`src/rtl/sad_accumulator.sv`:
```
// sad_accumulator
//
// Sums N per-pixel absolute differences into one block SAD per candidate
// position. It then tracks the minimum SAD over CAND consecutive candidates,
// together with the index of the candidate that produced it. The result is
// handed to the match-result logic through a done/done_ack handshake.
//
// Ports:
//   clk           system clock; all state updates on the rising edge
//   rst_n         synchronous active-low reset
//   start         begin a new search (honoured only while idle)
//   in_valid      in_diff carries a valid absolute difference this cycle
//   in_diff       unsigned 8-bit |ref - data| from the abs-diff stage
//   in_ready      block accepts in_diff this cycle (transfer = in_valid & in_ready)
//   blk_sad_valid one-cycle pulse: blk_sad holds a completed candidate SAD
//   blk_sad       SAD of the candidate just finished (held until the next one)
//   done          search complete; best_sad / best_idx are valid
//   best_sad      minimum SAD over all candidates of the search
//   best_idx      index of the minimum-SAD candidate (earliest one wins ties)
//   done_ack      consumer acknowledges the result and releases done

module sad_accumulator #(
  parameter int N    = 16,
  parameter int CAND = 4,
  parameter int SW   = 8 + $clog2(N),
  parameter int IW   = (CAND > 1) ? $clog2(CAND) : 1
) (
  input  logic          clk,
  input  logic          rst_n,
  input  logic          start,
  input  logic          in_valid,
  input  logic [7:0]    in_diff,
  output logic          in_ready,
  output logic          blk_sad_valid,
  output logic [SW-1:0] blk_sad,
  output logic          done,
  output logic [SW-1:0] best_sad,
  output logic [IW-1:0] best_idx,
  input  logic          done_ack
);

  localparam int PW = (N > 1) ? $clog2(N) : 1;

  typedef enum logic [1:0] {
    IDLE,
    ACCUM,
    COMPARE,
    DONE
  } state_t;

  state_t        state;
  state_t        state_nxt;

  logic [SW-1:0] acc;
  logic [SW-1:0] acc_sum;
  logic [SW-1:0] min_sad;
  logic [SW-1:0] blk_sad_q;
  logic [PW-1:0] pix_cnt;
  logic [IW-1:0] cand_cnt;
  logic [IW-1:0] best_idx_q;
  logic          xfer;
  logic          last_pix;
  logic          last_cand;

  assign xfer      = (state == ACCUM) && in_valid;
  assign last_pix  = (pix_cnt == PW'(N - 1));
  assign last_cand = (cand_cnt == IW'(CAND - 1));
  assign acc_sum   = acc + SW'(in_diff);

  // State register
  always_ff @(posedge clk) begin
    if (!rst_n) begin
      state <= IDLE;
    end else begin
      state <= state_nxt;
    end
  end

  // Next-state logic and state-decoded handshake outputs
  always_comb begin
    state_nxt     = state;
    in_ready      = 1'b0;
    blk_sad_valid = 1'b0;
    done          = 1'b0;
    case (state)
      IDLE: begin
        if (start) begin
          state_nxt = ACCUM;
        end
      end
      ACCUM: begin
        in_ready = 1'b1;
        if (xfer && last_pix) begin
          state_nxt = COMPARE;
        end
      end
      COMPARE: begin
        blk_sad_valid = 1'b1;
        state_nxt     = last_cand ? DONE : ACCUM;
      end
      DONE: begin
        done = 1'b1;
        if (done_ack) begin
          state_nxt = IDLE;
        end
      end
      default: begin
        state_nxt = IDLE;
      end
    endcase
  end

  // Datapath: accumulator, counters and running minimum.
  // blk_sad is captured on the final transfer of a candidate, so it already
  // equals acc during the COMPARE cycle and then simply holds its value.
  always_ff @(posedge clk) begin
    if (!rst_n) begin
      acc        <= '0;
      pix_cnt    <= '0;
      cand_cnt   <= '0;
      min_sad    <= '0;
      best_idx_q <= '0;
      blk_sad_q  <= '0;
    end else begin
      case (state)
        IDLE: begin
          if (start) begin
            acc        <= '0;
            pix_cnt    <= '0;
            cand_cnt   <= '0;
            min_sad    <= '1;
            best_idx_q <= '0;
          end
        end
        ACCUM: begin
          if (in_valid) begin
            acc     <= acc_sum;
            pix_cnt <= pix_cnt + 1'b1;
            if (last_pix) begin
              blk_sad_q <= acc_sum;
            end
          end
        end
        COMPARE: begin
          // Strict compare so that ties keep the earlier candidate index
          if (acc < min_sad) begin
            min_sad    <= acc;
            best_idx_q <= cand_cnt;
          end
          if (!last_cand) begin
            cand_cnt <= cand_cnt + 1'b1;
            acc      <= '0;
            pix_cnt  <= '0;
          end
        end
        default: begin
        end
      endcase
    end
  end

  assign blk_sad  = blk_sad_q;
  assign best_sad = min_sad;
  assign best_idx = best_idx_q;

endmodule

```
`config.mk`:
```
export PLATFORM = asap7
export DESIGN_NAME = sad_accumulator
export DESIGN_NICKNAME = d
export VERILOG_FILES = /design/src/rtl/sad_accumulator.sv
export SDC_FILE = /design/constraint.sdc
export NUM_CORES = 1
export LEC_CHECK = 0
export ABC_AREA = 0
export BUFFER_PORTS_ARGS = -buffer_cell BUFx4_ASAP7_75t_R
export CELL_PAD_IN_SITES_DETAIL_PLACEMENT = 0
export CELL_PAD_IN_SITES_GLOBAL_PLACEMENT = 1
export CORE_ASPECT_RATIO = 1.2
export CORE_MARGIN = 1
export CORE_UTILIZATION = 50
export CORNER = BC
export DETAILED_ROUTE_END_ITERATION = 6
export PLACE_DENSITY_LB_ADDON = 0.15
export RECOVER_POWER = 25
export SLEW_MARGIN = 20
export SYNTH_ARGS = -nofsm -noshare
export SYNTH_HDL_FRONTEND = slang
export SYNTH_SLANG_ARGS = --single-unit
```
`constraint.sdc`:
```
# times in ps, capacitances in fF
create_clock -name clk -period 660 [get_ports clk]
set_input_delay 99 -clock clk [delete_from_list [all_inputs] [get_ports clk]]
set_output_delay 99 -clock clk [all_outputs]
set_load 2 [all_outputs]
```
`asap7_excerpts/config.mk`:
```
# Some lines of asap7/config.mk
# A value set with ?= is a default, which the design's own settings replace.
export DONT_USE_CELLS          = *x1p*_ASAP7* *xp*_ASAP7*
export DONT_USE_CELLS          += SDF* ICG*
export IO_PLACER_H             ?= M4
export IO_PLACER_V             ?= M5
export PLACE_DENSITY ?= 0.60
export MIN_ROUTING_LAYER       ?= M2
export MIN_CLK_ROUTING_LAYER   ?= M4
export MAX_ROUTING_LAYER       ?= M7
```
`asap7_excerpts/tech.lef`:
```
# Some lines of asap7/lef/asap7_tech_1x_201209.lef
LAYER M1
  TYPE ROUTING ;
  DIRECTION VERTICAL ;
  PITCH 0.036 ;
  WIDTH 0.018 ;
END M1
LAYER M2
  TYPE ROUTING ;
  DIRECTION HORIZONTAL ;
  WIDTH 0.018 ;
  PITCH 0.045 0.036 ;
END M2
LAYER M3
  TYPE ROUTING ;
  DIRECTION VERTICAL ;
  PITCH 0.036 ;
  WIDTH 0.018 ;
END M3
LAYER M4
  TYPE ROUTING ;
  DIRECTION HORIZONTAL ;
  PITCH 0.048 ;
  WIDTH 0.024 ;
END M4
LAYER M5
  TYPE ROUTING ;
  DIRECTION VERTICAL ;
  PITCH 0.048 ;
  WIDTH 0.024 ;
END M5
LAYER M6
  TYPE ROUTING ;
  DIRECTION HORIZONTAL ;
  PITCH 0.064 ;
  WIDTH 0.032 ;
END M6
LAYER M7
  TYPE ROUTING ;
  DIRECTION VERTICAL ;
  PITCH 0.064 ;
  WIDTH 0.032 ;
  TYPE ROUTING ;
  DIRECTION VERTICAL ;
END M7
# Some lines of asap7/lef/asap7sc7p5t_28_R_1x_220121a.lef
SITE asap7sc7p5t
  CLASS CORE ;
  SIZE 0.054 BY 0.270 ;
END asap7sc7p5t
```
`asap7_excerpts/setRC.tcl`:
```
# Some lines of asap7/setRC.tcl
# Resistance in kohm and capacitance in fF, per um of wire. Final timing uses extracted values instead.
set_layer_rc -layer M2 -resistance 4.62311E-02 -capacitance 1.84542E-01
set_layer_rc -layer M3 -resistance 3.63251E-02 -capacitance 1.53955E-01
set_layer_rc -layer M4 -resistance 2.03083E-02 -capacitance 1.89434E-01
set_layer_rc -layer M5 -resistance 1.93005E-02 -capacitance 1.71593E-01
set_layer_rc -layer M6 -resistance 1.18619E-02 -capacitance 1.76146E-01
set_layer_rc -layer M7 -resistance 1.25311E-02 -capacitance 1.47030E-01
set_wire_rc -signal -resistance 3.23151E-02 -capacitance 1.73323E-01
set_wire_rc -clock -resistance 5.13971E-02 -capacitance 1.44549E-01
```
`asap7_excerpts/cells.lib`:
```
/* Parts of the Liberty data used for synthesis and timing (excerpt, values as in the source). It
   holds, for a selection of cell families, the type with the most instances after synthesis of the
   first run. It also covers part of the worst setup path after synthesis of the first run. Delay
   tables are given for some arcs of that path. Of an arc's conditions, only those that set its
   delay on the path are kept. All files have the units and conditions of the first. Other cells,
   attributes and tables are omitted. */
/* asap7/lib/NLDM/asap7sc7p5t_AO_RVT_FF_nldm_211120.lib.gz */
library (asap7sc7p5t_AO_RVT_FF_nldm_211120) {
  delay_model : table_lookup;
  capacitive_load_unit (1,ff);
  leakage_power_unit : "1pW";
  time_unit : "1ps";
  voltage_unit : "1V";
  nom_temperature : 0;
  nom_voltage : 0.77;
  operating_conditions (PVT_0P77V_0C) {
    process : 1;
    temperature : 0;
    voltage : 0.77;
  }
  lu_table_template (delay_template_7x7_x1) {
    variable_1 : input_net_transition;
    variable_2 : total_output_net_capacitance;
  }
  cell (AO221x1_ASAP7_75t_R) {
    area : 0.1458;
    pin (Y) {
      direction : output;
      function : "(A1 * A2) + (B1 * B2) + (C)";
      max_capacitance : 46.08;
      timing () {
        related_pin : "C";
        timing_sense : positive_unate;
        timing_type : combinational;
        when : "(A1 * !A2 * !B1 * !B2)";
        cell_rise (delay_template_7x7_x1) {
          index_1 ("5, 10, 20, 40, 80, 160, 320");
          index_2 ("0.72, 1.44, 2.88, 5.76, 11.52, 23.04, 46.08");
          values ( \
            "13.4807, 15.7211, 19.7444, 27.4206, 42.5689, 72.7625, 133.066", \
            "15.1117, 17.3482, 21.3707, 29.0675, 44.1842, 74.401, 134.704", \
            "17.8943, 20.1265, 24.1616, 31.8582, 47.0046, 77.2128, 137.52", \
            "21.8654, 24.1632, 28.2528, 36.0039, 51.1448, 81.3528, 141.668", \
            "27.0919, 29.5094, 33.659, 41.4184, 56.6382, 86.8842, 147.215", \
            "33.73, 36.3483, 40.6917, 48.4312, 63.6048, 93.8714, 154.247", \
            "41.6837, 44.7089, 49.4187, 57.4, 72.5969, 102.829, 163.633" \
          );
        }
      }
    }
    pin (A1) {
      direction : input;
      capacitance : 0.524398;
    }
    pin (A2) {
      direction : input;
      capacitance : 0.490212;
    }
    pin (B1) {
      direction : input;
      capacitance : 0.570435;
    }
    pin (B2) {
      direction : input;
      capacitance : 0.537586;
    }
    pin (C) {
      direction : input;
      capacitance : 0.534412;
    }
  }
}
/* asap7/lib/NLDM/asap7sc7p5t_INVBUF_RVT_FF_nldm_220122.lib.gz */
library (asap7sc7p5t_INVBUF_RVT_FF_nldm_211120) {
  cell (INVx1_ASAP7_75t_R) {
    area : 0.04374;
    leakage_power () {
      value : 32.6162;
    }
    pin (Y) {
      direction : output;
      function : "!A";
      max_capacitance : 46.08;
    }
    pin (A) {
      direction : input;
      capacitance : 0.683716;
    }
  }
}
/* asap7/lib/NLDM/asap7sc7p5t_OA_RVT_FF_nldm_211120.lib.gz */
library (asap7sc7p5t_OA_RVT_FF_nldm_211120) {
  lu_table_template (delay_template_7x7_x1) {
    variable_1 : input_net_transition;
    variable_2 : total_output_net_capacitance;
  }
  cell (OA211x2_ASAP7_75t_R) {
    area : 0.11664;
    pin (Y) {
      direction : output;
      function : "(A1 * B * C) + (A2 * B * C)";
      max_capacitance : 92.16;
      timing () {
        related_pin : "B";
        timing_sense : positive_unate;
        timing_type : combinational;
        when : "(A1 * A2 * C)";
        cell_fall (delay_template_7x7_x1) {
          index_1 ("5, 10, 20, 40, 80, 160, 320");
          index_2 ("1.44, 2.88, 5.76, 11.52, 23.04, 46.08, 92.16");
          values ( \
            "25.5709, 28.4498, 33.0229, 40.6906, 54.6497, 81.6411, 135.344", \
            "27.1545, 30.0301, 34.6137, 42.2793, 56.2518, 83.2508, 136.919", \
            "30.2822, 33.1619, 37.7473, 45.4664, 59.4371, 86.4662, 140.152", \
            "37.2423, 40.0897, 44.6696, 52.339, 66.1468, 93.1346, 146.809", \
            "48.6831, 51.7503, 56.5542, 64.3494, 78.3568, 105.297, 158.872", \
            "65.2794, 68.6959, 73.9071, 82.1731, 96.3258, 123.216, 176.919", \
            "90.0987, 93.9446, 99.7867, 108.586, 123.282, 150.49, 204.032" \
          );
        }
      }
    }
    pin (A1) {
      direction : input;
      capacitance : 0.541166;
    }
    pin (A2) {
      direction : input;
      capacitance : 0.570419;
    }
    pin (B) {
      direction : input;
      capacitance : 0.437017;
    }
    pin (C) {
      direction : input;
      capacitance : 0.447261;
    }
  }
}
/* asap7/lib/NLDM/asap7sc7p5t_SIMPLE_RVT_FF_nldm_211120.lib.gz */
library (asap7sc7p5t_SIMPLE_RVT_FF_nldm_250407) {
  lu_table_template (delay_template_7x7) {
    variable_1 : input_net_transition;
    variable_2 : total_output_net_capacitance;
  }
  cell (AND2x2_ASAP7_75t_R) {
    area : 0.08748;
    cell_leakage_power : 91.3895;
    leakage_power () {
      value : 91.3895;
    }
    pin (Y) {
      direction : output;
      function : "(A * B)";
      max_capacitance : 92.16;
      timing () {
        related_pin : "B";
        timing_sense : positive_unate;
        timing_type : combinational;
        cell_rise (delay_template_7x7) {
          index_1 ("5, 10, 20, 40, 80, 160, 320");
          index_2 ("1.44, 2.88, 5.76, 11.52, 23.04, 46.08, 92.16");
          values ( \
            "14.5526, 17.064, 21.3821, 29.3052, 44.6323, 75.0805, 135.871", \
            "16.0074, 18.5079, 22.8394, 30.7643, 46.0984, 76.553, 137.348", \
            "18.674, 21.1732, 25.5252, 33.439, 48.7714, 79.2408, 140.036", \
            "22.2, 24.7497, 29.1523, 37.1895, 52.5519, 83.0027, 143.811", \
            "26.787, 29.3834, 33.8191, 41.8233, 57.2419, 87.7866, 148.593", \
            "32.2677, 35.0826, 39.6322, 47.6557, 62.9111, 93.4601, 154.605", \
            "38.3376, 41.5458, 46.4652, 54.6509, 69.957, 100.328, 161.188" \
          );
        }
      }
    }
    pin (A) {
      direction : input;
      capacitance : 0.565527;
    }
    pin (B) {
      direction : input;
      capacitance : 0.577011;
    }
  }
  cell (NAND2x1_ASAP7_75t_R) {
    area : 0.08748;
    cell_leakage_power : 73.0228;
    leakage_power () {
      value : 73.0228;
    }
    pin (Y) {
      direction : output;
      function : "(!A) + (!B)";
      max_capacitance : 46.08;
    }
    pin (A) {
      direction : input;
      capacitance : 1.07898;
    }
    pin (B) {
      direction : input;
      capacitance : 1.08055;
    }
  }
}
/* asap7/lib/NLDM/asap7sc7p5t_SEQ_RVT_FF_nldm_220123.lib */
library (asap7sc7p5t_SEQ_RVT_FF_nldm_220123) {
  cell (DFFHQNx1_ASAP7_75t_R) {
    area : 0.2916;
    leakage_power () {
      value : 150.698;
    }
    pin (QN) {
      direction : output;
      function : "IQN";
      max_capacitance : 46.08;
    }
    pin (CLK) {
      direction : input;
      capacitance : 0.52201;
    }
    pin (D) {
      direction : input;
      capacitance : 0.62135;
    }
    ff (IQN,IQNN) {
      clocked_on : "CLK";
      next_state : "!D";
    }
  }
}
```
==> Cells and area after synthesis of the first run, for the excerpt's cell types <==
{ "synth_cells_by_type": {"columns": ["lib_cell", "n", "total_area_um2"], "rows": [
  ["INVx1", 51, 2.231],
  ["DFFHQNx1", 46, 13.414],
  ["NAND2x1", 33, 2.887],
  ["AND2x2", 32, 2.799],
  ["OA211x2", 20, 2.333],
  ["AO221x1", 6, 0.875],
  ["types not in the excerpt (35)", 191, 22.132],
  ["all cells", 379, 46.671]
]} }

==> Slew, load and delay along the worst setup path after synthesis of the first run <==
OpenSTA, ideal clock, no wires.
{ "synth_launch": {"kind": "input-to-reg", "input_arrival_ps": 99.0} }
{ "synth_arcs": {"columns": ["lib_cell", "pins", "edges", "input_transition_ps", "load_fF", "cell_delay_ps"], "rows": [
  ["AND2x2", "B -> Y", "rise -> rise", 0.0, 1.65, 13.5],
  ["FAx1", "CI -> CON", "rise -> fall", 9.2, 1.55, 15.7],
  ["AO21x1", "B -> Y", "fall -> fall", 29.3, 1.00, 20.6],
  ["AO221x1", "B1 -> Y", "fall -> fall", 9.1, 0.98, 20.9],
  ["OA211x2", "B -> Y", "fall -> fall", 10.2, 2.58, 29.5],
  ["NOR3x1", "B -> Y", "fall -> rise", 14.2, 3.46, 17.7],
  ["AND5x1", "E -> Y", "rise -> rise", 26.5, 0.53, 30.9],
  ["AO221x1", "C -> Y", "rise -> rise", 11.6, 0.62, 15.3]
]} }
{ "synth_path_end": {"arrival_ps": 263.1, "t_required_ps": 644.7, "path_slack_ps": 381.6} }

==> summary.md, run 1 <==
| Metric | Value |
|---|---|
| Outcome | finished, final reports clean |
| Post-route setup slack | 337 ps |
| Reg2reg path depth | 7 |
| Final #Nets | 418 |
| Most numerous cell in the Yosys netlist | INVx1 |
| Post-synth top area cell | DFFHQNx1 |
| Layout fillers | 500 |
| Power density over the cells | 4170 mW/mm^2 |
| Avg Cell Area, Syn | 0.123 um^2 |
| Unique masters post-synth | 41 |
| Total grt overflow | 0 |
| Share of layout cells above drive strength 1 | 41.0% |
| Critical path class | reg -> out |
| CP startpoint kind | flop |
| Inserted Clock Buffers | 5 |
| Ys flop type | DFFHQNx1 |
| Cts repair resizes | 0 |
| Die area | 136 um^2 |
| Final hold slack | 46.9 ps |
| CTS tree | done |
| Total number of vias | 3372 |
| Synth top area cells | DFFHQNx1, NAND2x1, AND2x2 |
| Layout Cells excl Fill | 481 |
| Via density | 7.01 |
| FF+latch count, synth | 46 |
| H-tree depth | 2 |
| Setup TNS | 0 ps |
| CTS Root Cell | BUFx2 |
| # hold bufs at CTS | 0 |
| # IOs | 42 |
| Placed cells | 473 |
| Yosys top cell area share | 28.7% |
| Largest net degree at the start of global routing | 55 |
| Worst IR drop on VDD | 1.29 mV |
| ANT cells | 0 |
| Syn_nets | 393 |
| CP Capture Type | primary output |
| MaxCap Viol Count | 0 |
| Hold path depth | 2 |
| Post-synth ARST share | 0% |
| Clock sink count | 46 |
| Min-Delay Path Class | reg -> reg |
| Synth top cells by count | INVx1, DFFHQNx1, NAND2x1, AND2x2, AND3x1 |
| Final worst-path cycle share | 49.0% |
| Ys Warns | 1 |
| Core area | 89.8 um^2 |
| Initial core utilization | 52.0% |
| Post-synthesis cell count | 379 |
| Row cnt | 38 |
| Least-Margin Pin Slew | 119 ps |
| First-pass GRT wire length | 1490 um |
| Post-CTS setup buffers | 0 |
| Dpl hpwl | 674 um |
| Rel. slew slack | 62.8% |
| Clock transition at the registers of the reported paths | 31 ps |
| Hold Fails Final Rpt | 0 |
| DRT antenna net count | 0 |
| First-pass iteration count of the detailed router | 2 |
| Final Wtd Congestion | 0.516 |
| FMAX | 3090 MHz |
| CP Data Required Time | 561 ps |
| Vias in the first global route | 3238 |
| Synthesis-to-finish area growth | 10.2% |
| Worst Clk Skew | 4.40 ps |
| Arrival time at the worst endpoint | 224 ps |
| Slew Viols, Final | 0 |
| R2r setup slk | 347 ps |
| Final period demand of the worst path | 323 ps |
| Cell Area, Synth | 46.7 um^2 |
| Worst slack at placement | 348 ps |
| WL/cell | 1.92 um |
| Sequential-to-total area share from yosys stat | 28.7% |
| Die width | 10.8 um |
| Worst skew pair latency | 42 ps |
| Port bufs | 41 |
| GRT Total Usage | 8.53% |
| Starting DRT DRC Count | 147 |
| Final wirelength | 925 um |
| RSZ-0062 raised after global routing | false |
| DIE HEIGHT | 12.6 um |
| Final setup fails | 0 |
| CP max FO | 15 |
| Clock Path Buffers | 2 |
| Leakage | 32.6 nW |
| DRC violations left | 0 |
[state kept, by name, summed over array words and instances, names as in the netlist]
signal / cells
acc: 12
best_sad: 12
pix_cnt: 4
blk_sad: 12
best_idx: 2
cand_cnt: 2
state: 2
[area by class of cell]
type | instances | area, um^2 | share of cell area, %
clock buffer | 7 | 0.510 | 0.992
clock inverter | 1 | 0.0729 | 0.142
timing repair buffer | 41 | 4.18 | 8.13
sequential | 46 | 13.4 | 26.1
multi-input combinational | 253 | 28.5 | 55.4
tap | 76 | 2.22 | 4.31
inverter | 57 | 2.57 | 4.99
[layout by cell type (no fill, tap or decap), drive strengths merged, types with 15 or more instances in the layout]
cell    instances
OR3            15
AND2           32
AND3           21
OA211          20
OA21           19
DFFHQN         46
NAND2          33
BUF            48
INV            58
[final timing paths]
| kind | end | startpoint |
|---|---|---|
| setup reg to reg | blk_sad[7]$_SDFFE_PN0P_ | state[0]$_SDFFE_PN0P_ |
| hold / removal | blk_sad[8]$_SDFFE_PN0P_ | blk_sad[8]$_SDFFE_PN0P_ |
| setup / recovery | in_ready | state[0]$_SDFFE_PN0P_ |
| hold reg to reg | blk_sad[8]$_SDFFE_PN0P_ | blk_sad[8]$_SDFFE_PN0P_ |
[where the power goes]
| part | internal [W] | leakage, nW | switching (W) | total, W |
|---|---|---|---|---|
| Clock | 0.0000150 | 0.353 | 0.0000351 | 0.0000502 |
| Combinational | 0.0000255 | 24.7 | 0.0000249 | 0.0000504 |
| Sequential | 0.000108 | 7.47 | 0.00000548 | 0.000114 |
[kinds of logic after synthesis]
group | count (synthesis) | synth area share, %
simple gates | 134 | 26.2
compound gates | 102 | 29.1
buf+inv | 80 | 10.2
flops | 46 | 28.7
xor+xnor | 13 | 4.50
fa+ha+maj | 4 | 1.28
[stage by stage]
stage | area (um^2) | utilization (%) | power, W
floorplan | 46.7 | - | 0.000158
global placement | 50.9 | 56.7 | 0.000168
detailed placement | 50.9 | 56.7 | 0.000168
CTS | 51.5 | 57.4 | 0.000216
global route | 51.5 | 57.3 | 0.000221
finish | 51.5 | 57.3 | 0.000215
[worst max-delay path: stages (launching register included)]
cell and delay [ps]:
DFFHQNx1 76, INVx1 48, AND2x2 32, BUFx4 21
[per-layer routing]
layer / wire length (um) / GRT usage, % / up-vias
M7: 0 / 0 / -
M2: 368 / 18.5 / 1835
M1: - / - / 1361
M5: 27 / 2.54 / 0
M6: 0 / 0 / 0
M3: 479 / 18.1 / 143
M4: 49 / 2.11 / 33
Note: power is estimated with default switching activity, not from simulation.
==> run 2: changes to the inputs <==
Settings changed: CORE_UTILIZATION 50 to 46.
Clock period 660 ps to 310 ps, I/O delays scaled along.
==> summary.md, run 2 (same netlist as run 1, synthesis figures left out) <==
| Metric | Value |
|---|---|
| Row cnt | 40 |
| Cts repair resizes | 0 |
| Final period demand of the worst path | 254 ps |
| Outcome | finished, final reports clean |
| Layout Cells excl Fill | 492 |
| CP Capture Type | flop |
| M3 WL | 481 um |
| Hold path depth | 3 |
| Reg2reg path depth | 9 |
| CP Data Required Time | 346 ps |
| Port bufs | 41 |
| Worst Clk Skew | 3.01 ps |
| CP max FO | 5 |
| Post-CTS setup buffers | 0 |
| Placed cells | 484 |
| H-tree depth | 2 |
| Worst IR drop on VDD | 3.32 mV |
| Total grt overflow | 0 |
| Vias in the first global route | 3180 |
| Commonest non-fill, non-tap cell in the layout | INVx1 |
| Power density over the cells | 9530 mW/mm^2 |
| Final Wtd Congestion | 0.540 |
| Rel. slew slack | 69.6% |
| Dpl hpwl | 697 um |
| Worst R2R End | acc[10]$_SDFFE_PN0P_ |
| Hold Crit Start | start |
| Leakage | 33.7 nW |
| Hold Path End | state[0]$_SDFFE_PN0P_ |
| Share of layout cells above drive strength 1 | 42.2% |
| GRT Total Usage | 8.16% |
| Die width | 11.2 um |
| Crit path largest cell delay | 50 ps |
| Final setup fails | 0 |
| Most frequent cells in the layout | INVx1, DFFHQNx1, BUFx4 |
| Cell Area, Placed | 51.6 um^2 |
| Critical-path top delay cell | DFFHQNx1 |
| CP startpoint kind | flop |
| Arrival time at the worst endpoint | 290 ps |
| Layout fillers | 556 |
| Family with the most delay on the worst path | compound AO/OA/AOI/OAI gates |
| Min-Delay Path Class | in -> reg |
| Clock transition at the registers of the reported paths | 20 ps |
| Routed M2 length | 382 um |
| DRT antenna net count | 0 |
| Most used cell, CP | AO221x1 |
| Synthesis-to-finish area growth | 12.6% |
| # IOs | 42 |
| Largest net degree at the start of global routing | 55 |
| Final Cell Area | 52.5 um^2 |
| Clock Path Buffers | 2 |
| Die area | 146 um^2 |
| Crit path buffers/inverters | 1 |
| Core area | 98.6 um^2 |
| RSZ-0062 raised after global routing | false |
| Clock sink count | 46 |
| Critical path class | reg -> reg |
| Cells along the critical path | INVx1 > AND2x2 > FAx1 > AO21x1 > AO221x1 > OA211x2 > NOR3x1 > AND5x1 > AO221x1 |
| DRC violations left | 0 |
| First-pass GRT wire length | 1510 um |
| R2r setup slk | 56 ps |
| FF-to-FF Start | acc[0]$_SDFFE_PN0P_ |
| Starting DRT DRC Count | 77 |
| # hold bufs at CTS | 0 |
| MaxCap Viol Count | 0 |
| Wire length on M4 | 52 um |
| Initial core utilization | 47.4% |
| Setup TNS | 0 ps |
| Final wirelength | 944 um |
| Final #Nets | 425 |
| Total number of vias | 3369 |
| DIE HEIGHT | 13.0 um |
| CTS tree | done |
| Final Core Density | 53.3% |
| WL/cell | 1.92 um |
| ANT cells | 0 |
| Slew Viols, Final | 0 |
| Final worst-path cycle share | 81.9% |
| Inserted Clock Buffers | 5 |
| Worst skew pair latency | 44 ps |
| First-pass iteration count of the detailed router | 4 |
| Via density | 6.85 |
| Instance count on the critical path | 9 |
| FMAX | 3940 MHz |
| CTS Root Cell | BUFx4 |
| Hold Fails Final Rpt | 0 |
| Least-Margin Pin Slew | 97.2 ps |
==> run 2: worst reg2reg max path, stage by stage (launching register included) <==
cell and delay, ps:
DFFHQNx1 50, INVx1 16, AND2x2 18, FAx1 17
AO21x1 22, AO221x1 23, OA211x2 31, NOR3x1 20
AND5x1 33, AO221x1 16
==> run 2: routing by layer <==
metal  vias up  GRT usage [%]  part of all wire (%)
M1        1374              -                     -
M2        1830           17.8                    40
M3         134           17.4                    51
M4          31           2.20                   5.5
M5           0           2.05                   2.8
M6           0              0                     0
M7           -              0                     0
==> run 2: layout make-up <==
cell class,instances,area (um^2),area share [%]
flip-flops and latches,46,13.4,25.5
multi-input cells,253,28.5,54.2
repair buffers,48,4.77,9.08
well taps,80,2.33,4.44
clock buffers,8,0.933,1.78
inverters,57,2.60,4.94
==> run 2: metrics by stage <==
stage	total power [W]	setup slack, ps	hold WS (ps)
after floorplan	0.000337	69.3	44.9
after detailed placement	0.000360	52.9	46.1
after global routing	0.000512	47.9	32.5
after CTS	0.000503	56.9	32.3
final	0.000501	56.2	33.0
after global placement	0.000360	54.1	45.9
==> run 2: worst max path at each step <==
stage	startpoint	endpoint	slack (ps)
6_report	acc[0]$_SDFFE_PN0P_	acc[10]$_SDFFE_PN0P_	56
5_1_grt	acc[0]$_SDFFE_PN0P_	blk_sad[10]$_SDFFE_PN0P_	48
4_1_cts	acc[0]$_SDFFE_PN0P_	acc[10]$_SDFFE_PN0P_	57
3_5_place_dp	in_diff[0]	acc[10]$_SDFFE_PN0P_	53
3_3_place_gp	in_diff[0]	blk_sad[10]$_SDFFE_PN0P_	54
2_1_floorplan	acc[0]$_SDFFE_PN0P_	acc[10]$_SDFFE_PN0P_	69
==> run 2: report_power, final <==
group          internal (W)  switching, W
clock             0.0000724     0.0000773
combinational     0.0000553     0.0000548
sequential         0.000231     0.0000100
total              0.000358      0.000142
==> run 3: changes to the inputs <==
Settings changed: ABC_AREA 0 to 1, CORE_UTILIZATION 46 to 42.
Clock period 310 ps to 220 ps, I/O delays scaled along.
==> summary.md, run 3 <==
| Metric | Value |
|---|---|
| Outcome | finished, final reports clean |
| Post-synth top area cell | DFFHQNx1 |
| Vias in the first global route | 3382 |
| Syn_nets | 435 |
| Dpl hpwl | 771 um |
| Sequential-to-total area share from yosys stat | 27.0% |
| CTS Root Cell | BUFx4 |
| Post-synth ARST share | 0% |
| R2r setup slk | 12 ps |
| Final Core Density | 50.3% |
| Crit path buffers/inverters | 1 |
| Setup TNS | 0 ps |
| Worst Clk Skew | 3.66 ps |
| Critical-path top delay cell | DFFHQNx2 |
| Clock Path Buffers | 2 |
| Rel. slew slack | 79.5% |
| Power density over the cells | 14700 mW/mm^2 |
| Share of layout cells above drive strength 1 | 32.4% |
| DIE HEIGHT | 13.9 um |
| Die area | 166 um^2 |
| First-pass iteration count of the detailed router | 3 |
| Largest net degree at the start of global routing | 24 |
| Starting DRT DRC Count | 36 |
| DRT antenna net count | 0 |
| Port bufs | 41 |
| Most numerous cell in the Yosys netlist | NAND2x1 |
| Initial core utilization | 43.3% |
| Least-Margin Pin Slew | 65.7 ps |
| RSZ-0062 raised after global routing | false |
| Total grt overflow | 0 |
| Cells along the critical path | XNOR2x2 > NAND2x1 > INVx1 > NAND3x1 > NAND2x1 > XOR2x2 > NAND2x1 > AOI21x1 |
| Family with the most delay on the worst path | XOR/XNOR gates |
| Final worst-path cycle share | 94.7% |
| WL/cell | 1.77 um |
| Via density | 6.10 |
| CTS tree | done |
| Leakage | 38.9 nW |
| DRC violations left | 0 |
| Final #Nets | 482 |
| CP Capture Type | flop |
| Worst skew pair latency | 46 ps |
| Row cnt | 43 |
| CP max FO | 6 |
| Final wirelength | 980 um |
| First-pass GRT wire length | 1600 um |
| Ys flop type | DFFHQNx1 |
| Crit path largest cell delay | 57 ps |
| Synthesis-to-finish area growth | 16.3% |
| Most used cell, CP | NAND2x1 |
| Hold Fails Final Rpt | 0 |
| Inserted Clock Buffers | 5 |
| GRT Total Usage | 7.63% |
| Final setup fails | 0 |
| Synth top cells by count | NAND2x1, INVx1, DFFHQNx1, OAI21x1, AOI21x1 |
| Most frequent cells in the layout | NAND2x1, INVx1, OAI21x1, BUFx4, DFFHQNx1 |
| CP Data Required Time | 253 ps |
| FMAX | 4800 MHz |
| Commonest non-fill, non-tap cell in the layout | NAND2x1 |
| Clock transition at the registers of the reported paths | 23 ps |
| H-tree depth | 2 |
| Final Wtd Congestion | 0.527 |
| # IOs | 42 |
| Core area | 115 um^2 |
| Critical path class | reg -> reg |
| Avg Cell Area, Syn | 0.118 um^2 |
| Unique masters post-synth | 33 |
| ANT cells | 0 |
| Min-Delay Path Class | in -> reg |
| # hold bufs at CTS | 0 |
| Clock sink count | 46 |
| Post-synthesis cell count | 421 |
| Yosys top cell area share | 27.0% |
| Placed cells | 547 |
| Slew Viols, Final | 0 |
| FF+latch count, synth | 46 |
| Total number of vias | 3384 |
| Worst IR drop on VDD | 6.80 mV |
| CP startpoint kind | flop |
| Cell Area, Synth | 49.6 um^2 |
| Final period demand of the worst path | 208 ps |
| Synth top area cells | DFFHQNx1, OAI21x1, NAND2x1 |
| Ys Warns | 1 |
| MaxCap Viol Count | 0 |
| Die width | 11.9 um |
| Layout Cells excl Fill | 555 |
| Arrival time at the worst endpoint | 241 ps |
==> run 3: final cells by class <==
class	instances	area (um^2)
Fill cell	667	57.0
Multi-Input combinational cell	280	30.7
Sequential cell	46	13.4
Timing Repair Buffer	65	6.39
Inverter	70	3.25
Tap cell	86	2.51
Clock buffer	7	1.39
Clock inverter	1	0.0729
==> run 3: kinds of logic (layout without fill, tap and decap cells) <==
| group | count (synthesis) | count (layout) | synth area share, % |
|---|---|---|---|
| simple gates | 119 | 119 | 22.6 |
| buf+inv | 95 | 143 | 11.3 |
| fa+ha+maj | 2 | 2 | 0.676 |
| flops | 46 | 46 | 27.0 |
| compound gates | 136 | 136 | 30.9 |
| xor+xnor | 23 | 23 | 7.49 |
==> run 3: final timing paths <==
path	endpoint	from	cells past startpoint
setup / recovery	acc[7]$_SDFFE_PN0P_	acc[5]$_SDFFE_PN0P_	8
hold / removal	pix_cnt[2]$_SDFFE_PN0P_	rst_n	2
setup reg to reg	acc[7]$_SDFFE_PN0P_	acc[5]$_SDFFE_PN0P_	8
hold reg to reg	best_idx[1]$_SDFFE_PN0P_	best_idx[1]$_SDFFE_PN0P_	3
==> run 3: timing repair <==
action	in CTS	in global routing
hold endpoints to repair	0	0
setup buffers	0	0
gates resized for setup	0	3
setup endpoints to repair	0	2
==> run 3: report_power, final <==
| part | internal (W) | switching [W] |
|---|---|---|
| Combinational | 0.0000928 | 0.000119 |
| Clock | 0.000178 | 0.000120 |
| Sequential | 0.000327 | 0.0000141 |
| Total | 0.000597 | 0.000253 |
==> run 3: stage by stage <==
step | hold WS [ps] | power, W | cell area (um^2) | setup slack (ps)
floorplan | 41.7 | 0.000524 | 49.6 | 15.3
global placement | 43.7 | 0.000566 | 56.2 | 8.93
detailed placement | 44.2 | 0.000566 | 56.2 | 7.49
CTS | 18.0 | 0.000857 | 57.7 | 2.57
global route | 17.0 | 0.000876 | 57.7 | 4.60
finish | 18.6 | 0.000850 | 57.7 | 11.6
==> run 3: layer usage <==
layer  global-route usage, %  wire (um)  part of all wire, %
M7                         0          0                    0
M4                      2.01         47                  4.8
M3                      15.9        506                   52
M2                      17.0        396                   40
M5                      2.10         29                  3.0
M6                         0          0                    0
